### config.mk
export PLATFORM = asap7
export DESIGN_NAME = bb_dffrs_pipe
export DESIGN_NICKNAME = d
export VERILOG_FILES = /design/src/rtl/bb_dffrs_pipe.sv
export SDC_FILE = /design/constraint.sdc
export NUM_CORES = 1
export LEC_CHECK = 0
export BUFFER_PORTS_ARGS = -buffer_cell BUFx2_ASAP7_75t_R
export CORE_ASPECT_RATIO = 1.2
export CORE_UTILIZATION = 40
export CORNER = WC
export DETAILED_ROUTE_END_ITERATION = 8
export MAX_ROUTING_LAYER = M5
export PLACE_DENSITY_LB_ADDON = 0.1
export RECOVER_POWER = 25
export SLEW_MARGIN = 0
export SYNTH_ARGS = -nofsm -noshare
export SYNTH_HDL_FRONTEND = slang
export SYNTH_SLANG_ARGS = --single-unit
### constraint.sdc
# times in ps, capacitances in fF
create_clock -name clk -period 327 [get_ports clk]
set_input_delay 16.35 -clock clk [delete_from_list [all_inputs] [get_ports clk]]
set_output_delay 16.35 -clock clk [all_outputs]
set_load 3 [all_outputs]
### src/rtl/bb_dffrs_pipe.sv
// bb_dffrs_pipe: DEPTH-stage valid/ready register pipeline with bubble collapsing.
// An item advances whenever any stage ahead of it is empty or the output is taken.
// Controls: async active-low reset (data -> RST_VAL), sync active-low set
// (data -> SET_VAL, pipe flushed), and sync clear (pipe flushed, data kept).
module bb_dffrs_pipe #(
  parameter int unsigned    DW      = 2,
  parameter int unsigned    DEPTH   = 4,
  parameter logic [DW-1:0]  RST_VAL = '0,
  parameter logic [DW-1:0]  SET_VAL = DW'(1)
) (
  input  logic                         clk,
  input  logic                         rst_n,
  input  logic                         set_n,
  input  logic                         clr,
  input  logic                         in_valid,
  output logic                         in_ready,
  input  logic [DW-1:0]                in_data,
  output logic                         out_valid,
  input  logic                         out_ready,
  output logic [DW-1:0]                out_data,
  output logic [$clog2(DEPTH+1)-1:0]   count
);

  localparam int unsigned CW = $clog2(DEPTH+1);

  logic [DW-1:0]    data_q [DEPTH];
  logic [DW-1:0]    data_d [DEPTH];
  logic [DEPTH-1:0] valid_q;
  logic [DEPTH-1:0] valid_d;
  logic [DEPTH-1:0] load_en;
  logic [CW-1:0]    count_d;

  // Ready chain: a stage may load if it is empty or the stage after it may load.
  always_comb begin : ready_chain
    logic en;
    load_en = '0;
    en      = out_ready;
    for (int i = DEPTH - 1; i >= 0; i--) begin
      en         = ~valid_q[i] | en;
      load_en[i] = en;
    end
  end

  // Next-state for every stage; data only moves with a valid item so an empty
  // stage keeps whatever it last held.
  always_comb begin
    data_d  = data_q;
    valid_d = valid_q;
    if (!set_n) begin
      for (int i = 0; i < DEPTH; i++) begin
        data_d[i] = SET_VAL;
      end
      valid_d = '0;
    end else if (clr) begin
      valid_d = '0;
    end else begin
      if (load_en[0]) begin
        valid_d[0] = in_valid;
        if (in_valid) begin
          data_d[0] = in_data;
        end
      end
      for (int i = 1; i < DEPTH; i++) begin
        if (load_en[i]) begin
          valid_d[i] = valid_q[i-1];
          if (valid_q[i-1]) begin
            data_d[i] = data_q[i-1];
          end
        end
      end
    end
  end

  // Occupancy is the popcount of next-state valids, so count tracks valid_q exactly.
  always_comb begin
    count_d = '0;
    for (int i = 0; i < DEPTH; i++) begin
      count_d = count_d + CW'(valid_d[i]);
    end
  end

  // Stage registers with asynchronous reset.
  always_ff @(posedge clk or negedge rst_n) begin
    if (!rst_n) begin
      for (int i = 0; i < DEPTH; i++) begin
        data_q[i] <= RST_VAL;
      end
      valid_q <= '0;
      count   <= '0;
    end else begin
      data_q  <= data_d;
      valid_q <= valid_d;
      count   <= count_d;
    end
  end

  // Handshakes are blocked while set or clear is active, and in_ready also
  // drops combinationally while reset is held.
  assign in_ready  = rst_n & set_n & ~clr & load_en[0];
  assign out_valid = valid_q[DEPTH-1] & set_n & ~clr;
  assign out_data  = data_q[DEPTH-1];

endmodule
---- Yosys cells after proc, flatten, opt, wreduce, memory -nomap -nowiden ----
Index checks and enable logic that the tools add are counted.
operators by class
  add/sub/neg operators ................... 3
  eq/ne operators ......................... 9
  mux-type cells .......................... 16
  bitwise operators ....................... 14
  reduce and logical (&&, ||, !) cells .... 4
operators by type and width
  cell                count
  $mux 2              8
  $mux 8              2
  $ne 2x1->1 const B  8
  $reduce_and 3->1    4
  $mux 4              2
  $and 1x1->1         5
  $not 1->1           5
  $mux 1              4
  $or 1x1->1          4
  $add 2x1->3         1
  $add 3x1->3         1
  $add 1x1->2         1
  $ne 2x2->1 const B  1
word-level totals
  register bits ........................... 15
  input bits .............................. 8
  output and inout port bits .............. 7

---- Longest topological paths before layout ----
Gate-level depths: netlist of the first run.
  depth after elaboration ................. 11
  depth in mapped cells ................... 6
  mapped depth without buffers ............ 4

---- Worst setup path before layout of the first run ----
No wires, ideal clock.
  kind .................................... register to register
  from .................................... register valid_q[0]
  to ...................................... register count[2]
  library setup time ...................... 39.4 ps
  arrival time ............................ 318.2 ps
  data required time ...................... 287.6 ps
  path slack .............................. -30.5 ps
  stages on the path, launching flop included .. 5
  path buffers ............................ 1
  clock period less this slack ............ 357.5 ps
  path through ............................ DFFASRHQNx1 BUFx3 OR5x2 NAND2x1 AND5x2
on the way
  cells in the longest elaborated chain, start to end .. 8
  elaborated cells between the ends (all ways) .. 9
  classes of those cells .................. 3 x add/sub; 4 x mux; 2 x bitwise
RTL lines
  what                      line  text
  start: declaration        28    logic [DEPTH-1:0] valid_q;
  start signal: assignment  92    valid_q <= valid_d;
  $not 1->1                 39    en = ~valid_q[i] | en;
  $or 1x1->1                39
  $mux 1                    57    if (load_en[0]) begin
  $mux 4 (*)                54    end else if (clr) begin
  $mux 4 (*)                49    if (!set_n) begin
  $add 1x1->2 (*)           78    count_d = count_d + CW'(valid_d[i]);
  $add 2x1->3 (*)           78
  $add 3x1->3 (*)           78
  net count_d[2]            31    logic [CW-1:0] count_d;
  end signal: assignment    93    count <= count_d;
  end: declaration          21    output logic [$clog2(DEPTH+1)-1:0] count
Mark *: on every way through the listed nets, which the timed path passes. The rest lies on a longest branch.
A chain may end at the register's enable or synchronous reset.

---- Worst setup path in the final report of the first run ----
  from .................................... register valid_q[1]
  to ...................................... register count[2]
on the way
  elaborated cells between the ends (all ways) .. 11
  classes of those cells .................. 3 x add/sub; 5 x mux; 3 x bitwise
RTL lines
  what             line  text
  $not 1->1        39
  $or 1x1->1       39
  $mux 1 (*)       64    if (load_en[i]) begin
  $mux 4 (*)       54
  $mux 4 (*)       49
  net valid_d[1]   29    logic [DEPTH-1:0] valid_d;
  $add 1x1->2 (*)  78
  $add 2x1->3 (*)  78
  $add 3x1->3 (*)  78
  net count_d[2]   31
Marked as above.

==> results.txt, run 1 <==
* Post-route worst setup slack: -23.17 ps
- Register Area: 5.686 um2
- For the worst setup path, the data required time is ~370 ps.
* Core area: ~30 um2
* Share of final-layout standard cells stronger than drive strength 1: between 40% and 50%
* Total via count in the routed design: 963
* Area share of the leading cell type in the synthesized netlist: a little over two fifths
* Largest vdd supply drop: ~0.0024 V
- Maximum count of clock buffers along a single path: 2
* Pwr Density: a little over 4000 mW/mm2
* Syn Inst Count: 95
- Across the run, the number of max-cap violations was 0.
- In this run the tightest slew margin relative to its limit is between 60% and 70%.
* Data arrival time of the critical path: just under 400 ps
- Measured in cells, the most critical reg-to-reg path has a length of 4.
- Clock Skew: roughly 5.9 ps
- Clock slew at the register clock pins of the worst setup and hold paths: between 40 and 50 ps
- Global placement routability congestion: approximately 0.53
- Leaving out fill and tap cells, the most frequent cell in the layout is BUFx2_ASAP7_75t_R.
- Post-synth design cell area: approximately 13 um2
- Number of buffers created by CTS: 3
- Detailed Route WL: ~250 um
* Time the final worst path needs with I/O delays and setup: about 350 ps
- In this run the worst path has a maximum fanout of 3.
* Critical Setup Path Class: flop to flop
- Counting flops and latches in the post-synthesis netlist gives 15.
* Crit-path cells: BUFx3 > OR4x2 > AOI211x1 > AND5x2
- Number of setup violations in the final report: 12
- CTS placed an instance of BUFx2_ASAP7_75t_R at the clock tree root.
* Number of H-tree branching levels: 1
- Diodes inserted: 0
- Count of buffers from port buffering: 14
- Result of the run: finished with violations
- Crit share post-route: 107.1%
* Worst Max-Slew Pin Slew: between 100 and 150 ps
* Cell types occupying the most area after synthesis: DFFASRHQNx1_ASAP7_75t_R, NAND2x1_ASAP7_75t_R, AO21x1_ASAP7_75t_R, INVx1_ASAP7_75t_R, AND3x1_ASAP7_75t_R
- The final reports fail on setup timing.
* Hold slack final: approximately 3.5 ps
- Residual DRC: 0
* Pre-CTS WS: -23.15 ps
- Maximum number of pins on one net before global-route repair: 16
* Initial Util: between 40% and 50%
* Net count of the finished layout: about 150
- Of all cell types, the one taking the most synthesized area is DFFASRHQNx1_ASAP7_75t_R.
- Each instance of the synthesized netlist takes up on average roughly 0.14 um2.
* Area of the die: slightly below 60 um2
- Total power for the finished layout comes to around 0.074 mW.
* Crit-path max cell delay: 104 ps
- Number of global-route vias before repair: 928
- In this run the count of I/O pins placed on the die edge is 15.
- Setup repair after global routing could not meet its margin everywhere.
* Global-route wire length before repair: between 400 and 500 um
- The tree built by TritonCTS fans out to 15 sinks.
* Total of fill cells in the finished design: between 150 and 200
- Summed over all cells, the static leakage comes to ~200 nW.
- The number of hold-slack violations in the final timing report was 0.
- Floorplan row count: 22
- The worst setup path is launched from a flop.
- Tot GR Track Use: under 10%
- Horiz. Die Dim: just over 7 um
- Number of synthesis warnings: 1
- Area Overhead vs Synth: 36.27%
* Floorplan die height: between 8 and 9 um
- Sequential cells were found to cover 43.53% of the synthesized design area.
- Remaining antenna violation count: 0
- Most used cells in the layout excluding fill and tap cells: BUFx2_ASAP7_75t_R, DFFASRHQNx1_ASAP7_75t_R, TIEHIx1_ASAP7_75t_R
- Detailed placer's ending HPWL: around 180 um
- The worst setup path is captured at a flop.
- Total gr overflow: 0
* Mean number of vias per cell: a little over 5
* Number of different library cells in the post-synthesis netlist: 29
- Maximum clock rate: between 2000 and 3000 MHz
* Count of routing violations after the opening detailed-route iteration: 36
- Clock tree from TritonCTS: done
- Min-delay worst type: input port to asynchronous set/reset pin
- Layout Utilization: between 50% and 60%
- The first TritonRoute pass finished after 2 iterations.
* Detail-routed net length per standard cell: around 1.3 um
- For this design, the slowest cell found on the critical path is DFFASRHQNx1_ASAP7_75t_R.
* Source-to-sink clock delay at the later pin of the worst-skew pair: ~65 ps
- The number of max-slew violations in the final report came to 0.
* Area of the multi-input gates: 6.153 um2
[state kept, by name (all words and copies together) (netlist names)]
signal	cells
count	3
out_data	2
data_q	6
valid_q	4
[final timing paths]
path / startpoint / to / slack, ps
setup / recovery: valid_q[1] / count[2] / -23
hold / removal: rst_n / data_q[7] / 4
setup reg to reg: valid_q[1] / count[2] / -23
hold reg to reg: data_q[6] / data_q[6] / 101
max in group asynchronous: rst_n / count[0] / 289
min in group clk: out_ready / valid_q[1] / 18
[kinds of logic after synthesis]
group | count (synthesis) | share of synthesized area (%)
flops | 15 | 43.53
xor+xnor | 2 | 2.455
other cells | 1 | 0.3348
simple gates | 38 | 29.35
buf+inv | 22 | 10.16
compound gates | 17 | 14.17
[per-layer routing]
metal / vias to the layer above / wire length [um] / track usage [%]
M2: 523 / 89 / 11.40
M5: 0 / 6 / 1.844
M1: 390 / - / -
M4: 10 / 17 / 1.722
M6: 0 / 0 / -
M7: - / 0 / -
M3: 40 / 131 / 11.95
[where the power goes]
| group | internal [mW] | switching (mW) | leakage (nW) | total [mW] |
|---|---|---|---|---|
| Sequential | 0.0284 | 0.000308 | 32.7 | 0.0287 |
| Clock | 0.0174 | 0.0144 | 7.07 | 0.0318 |
| Combinational | 0.00550 | 0.00734 | 159 | 0.0130 |
[worst max-delay path: cells and delay by family (launching register included)]
kind	cells	cell delay (ps)
flip-flops	1	104
AND/OR/NAND/NOR	2	147
AO/OA/AOI/OAI	1	33
buffers and inverters	1	40
[synthesized netlist by cell type, drive strengths merged]
library cell	instances
OAI21	2
OA21	1
OR4	3
TIEHI	1
INV	13
OA211	4
DFFASRHQN	15
AOI21	1
AO221	1
BUF	9
AND2	4
NAND2	11
NAND3	1
OR3	2
AND4	3
AOI211	1
NOR2	5
AND3	6
OR2	1
OR5	1
XOR2	1
AND5	1
XNOR2	1
AO21	7
[stage by stage]
step	setup TNS [ps]	std cells	area, um2
after floorplan	-75.96	109	13.69
after global placement	-63.71	167	15.89
after detailed placement	-91.08	167	15.89
after CTS	-131.8	186	17.80
after global routing	-240.8	186	17.80
final	-162.1	186	17.80
[layout make-up]
class	instances	share of cell area, %
tie cells	15	3.685
flip-flops and latches	15	31.94
inverters	13	3.194
repair buffers	38	17.04
clock buffers	4	2.375
well taps	44	7.207
multi-input cells	57	34.56
[repair_timing]
item                                    CTS  global route
resized for setup                        11             0
cloned                                    0             0
setup buffers                             9             0
endpoints found under the hold margin    20             0
hold buffers                              6             0
pin swaps                                 5             2
endpoints found under the setup margin    8            13
(Power assumes the default switching activity.)
==> inputs of run 2 (changes only) <==
--- a/config.mk
+++ b/config.mk
@@ -6,6 +6,9 @@
 export NUM_CORES = 1
 export LEC_CHECK = 0
 export BUFFER_PORTS_ARGS = -buffer_cell BUFx2_ASAP7_75t_R
+export CAP_MARGIN = 20
+export CELL_PAD_IN_SITES_DETAIL_PLACEMENT = 1
+export CELL_PAD_IN_SITES_GLOBAL_PLACEMENT = 2
 export CORE_ASPECT_RATIO = 1.2
 export CORE_UTILIZATION = 40
 export CORNER = WC
==> constraint.sdc (replaced) <==
# times in ps, capacitances in fF
create_clock -name clk -period 414 [get_ports clk]
set_input_delay 20.7 -clock clk [delete_from_list [all_inputs] [get_ports clk]]
set_output_delay 20.7 -clock clk [all_outputs]
set_load 3 [all_outputs]
==> run 2 against run 1 <==
Against the previous run:
- the flow now finishes without violations
- combinational power fell by 27%
- hold slack better by 5.5 ps
- first-iteration DRC count shrank 42%
- sequential power is 21% lower
- wire length is 2.4% lower
- total power decreased by 31%
- cell area fell by 10%
- global-route usage down 0.22 points
==> results.txt, run 2 (synthesized netlist as in run 1, its figures left out) <==
- The leakage power was 154.4 nW (was 199.2 nW).
- The required time of the critical path was 393 ps (was 365 ps).
* Number of optimization iterations in the first detailed-route pass: 2 (unchanged)
- Crit share post-route: 95.32%
* Switching Share: 32.39% (was 30.04%)
- Source-to-sink clock delay at the later pin of the worst-skew pair: 62 ps (was 65 ps)
- Detailed Route WL: 239 um (was 245 um)
- The die height came to 8.259 um (unchanged).
* Largest fanout on the critical path: 6 (was 3)
- The flop-to-flop setup slack was 45 ps (was -23 ps).
- Area of the die: 59.60 um2 (unchanged)
- Most used cells in the layout excluding fill and tap cells: BUFx2_ASAP7_75t_R, DFFASRHQNx1_ASAP7_75t_R, TIEHIx1_ASAP7_75t_R (unchanged)
* Maximum count of clock buffers along a single path: 2 (unchanged)
* TritonCTS sink count: 15 (unchanged)
* Register Area: 5.686 um2 (unchanged)
- Number of global-route vias before repair: 889 (was 928)
- Number of H-tree branching levels: 1 (unchanged)
- Global-route wire length before repair: 408 um (was 412 um)
* Min-delay worst type: input port to flop (was input port to asynchronous set/reset pin)
* Number of setup violations in the final report: 0 (was 12)
* Critical register-to-register path endpoint: data_q[7] (was count[2])
- The max-capacitance violation count came to 0 (unchanged).
- Floorplan row count: 22 (unchanged)
* Hold slack final: 9.079 ps (was 3.540 ps)
- The aggregate global-route resource usage was 7.015% (was 7.234%).
- The worst max-slew margin expressed relative to the limit is 68.36% (was 68.72%).
- Detail-routed net length per standard cell: 1.414 um (was 1.317 um)
* Number of buffers added for setup after CTS: 0 (was 9)
- Unrepaired setup endpoints after global routing: no (was yes)
- Worst Reg2Reg Path Length in Cells: 4 (unchanged)
- Number of buffers created by CTS: 3 (unchanged)
- Result of the run: completed (was finished with violations)
- The final worst clock skew came to 4.306 ps (was 5.921 ps).
- The horizontal extent of the die was 7.216 um (unchanged).
- The number of hold-slack violations in the final timing report came to 0 (unchanged).
- Count of buffers from port buffering: 14 (unchanged)
- The post-layout net count came to 134 (was 151).
- Counting I/O delays and the setup requirement, the final critical path takes just under 400 ps.
- Mean number of vias per cell: 5.225 (was 5.177)
* Top-level I/O count: 15 (unchanged)
- The clock tree root driver cell was BUFx2_ASAP7_75t_R (unchanged).
* Core area: 30.79 um2 (unchanged)
- Remaining antenna violation count: 0 (unchanged)
- Maximum clock rate: between 2000 and 3000 MHz
* End point of the worst hold path: valid_q[1]
- The initial cell density of the core is 42.43% (unchanged).
- The number of max-slew violations in the final report came to 0 (unchanged).
- The iteration-0 DRC count of the detailed router is 21 (was 36).
* Critical Path Sink Type: primary output (was flop)
- Share of final-layout standard cells stronger than drive strength 1: 34.40% (was 43.66%)
- Diodes inserted: 0 (unchanged)
- Most common cell after layout, fill and taps aside: BUFx2_ASAP7_75t_R (unchanged)
* Fin Setup TNS: 0 ps (was -162.1 ps)
* Share of total power in the clock network: 36.0% (was 43.3%)
- Residual DRC: 0 (unchanged)
- NetSw: 0.01632 mW (was 0.02208 mW)
* Startpoint of the worst hold path: clr
* Largest vdd supply drop: 0.002004 V (was 0.002440 V)
- Total of fill cells in the finished design: 237 (was 185)
* Startpoint kind of the worst setup timing path: flop (unchanged)
- Critical Setup Path Class: flop to primary output (was flop to flop)
- The power density over cell area came to 3144 mW/mm2 (was 4129 mW/mm2).
* Sequential power share: 45.1% (was 39.0%)
- Detailed placer's ending HPWL: 185 um (was 179.2 um)
- The launching point of the worst reg2reg path is valid_q[2] (was valid_q[1]).
- The signed area change from the synthesized netlist to the final layout is 22.65% (was 36.27%).
- The critical path arrival was 374 ps (was 389 ps).
* Global placement routability congestion: 0.5038 (was 0.5263)
- The register with the highest flop count was data_q (unchanged).
* Total gr overflow: 0 (unchanged)
- Registers with the most flip-flops: data_q: 6 flops, valid_q: 4 flops, count: 3 flops (unchanged).
- Clock tree from TritonCTS: done (unchanged)
- Total via count in the routed design: 883 (was 963)
- The largest net degree at the start of global routing came to 16 (unchanged).
- Along the worst hold path, the cell count comes to 3.
- The clock-pin transition on the worst setup and hold timing paths came to 41 ps (was 46 ps).
- The cell-internal power was 0.03391 mW (was 0.05122 mW).
- Relative contribution of combinational cells to total power: 18.9% (was 17.7%)
- The slew at the pin with the worst max-slew slack was 101.2 ps (was 100.1 ps).
* Max reg flops: 6 (unchanged)
* Area of the multi-input gates: 6.007 um2 (was 6.153 um2)
## run 2: cell count changes in the layout (fill, tap and decap cells not counted), sizes merged
cell  change
BUF      -17
## run 2: area by class of cell
| class | instances | area share (%) |
|---|---|---|
| multi-input combinational | 57 | 37.49 |
| sequential | 15 | 35.49 |
| timing repair buffer | 21 | 9.554 |
| tap | 44 | 8.007 |
| tie | 15 | 4.095 |
| inverter | 13 | 3.549 |
| clock buffer | 4 | 1.820 |
## run 2: power groups by stage
stage | sequential (mW) | clock [mW] | combinational, mW
global route | 0.0227 | 0.0199 | 0.0101
global placement | 0.0234 | 0 | 0.00898
floorplan | 0.0234 | 0 | 0.00647
CTS | 0.0227 | 0.0187 | 0.00959
finish | 0.0227 | 0.0181 | 0.00954
detailed placement | 0.0234 | 0 | 0.00904
## run 2: repair_timing
| item | CTS | global route |
|---|---|---|
| resized for setup | 0 | 0 |
| hold buffers | 4 | 0 |
| hold endpoints to repair | 19 | 0 |
## run 2: worst max-delay path, stage by stage, from the launching register on
cell and delay (ps):
DFFASRHQNx1_ASAP7_75t_R 127, OR5x2_ASAP7_75t_R 111, AND3x1_ASAP7_75t_R 36, BUFx2_ASAP7_75t_R 36
## run 2: how the worst max path moves through the flow
stage,start,slack (ps),to
after global placement,valid_q[2],52,count[2]
after detailed placement,valid_q[2],48,count[2]
final,valid_q[2],19,in_ready
after global routing,valid_q[2],7,in_ready
after floorplan,valid_q[0],56,count[2]
after CTS,valid_q[2],18,in_ready
## run 2: layer usage
layer / wire (um) / up-vias / GRT usage [%]
M1: - / 357 / -
M2: 97 / 491 / 11.64
M3: 126 / 32 / 11.32
M4: 12 / 3 / 1.650
M5: 2 / 0 / 1.560
M6: 0 / 0 / -
M7: 0 / - / -
## run 2: stage by stage
step	setup WS, ps	cells	util, %	total power [mW]	instance area (um2)
final	19.37	169	52.04	0.05038	16.02
after global routing	6.557	169	52.04	0.05270	16.02
after CTS	17.84	169	52.04	0.05104	16.02
after detailed placement	48.11	161	50.14	0.03245	15.44
after global placement	52.41	161	50.14	0.03239	15.44
after floorplan	56.45	109	-	0.02983	13.68
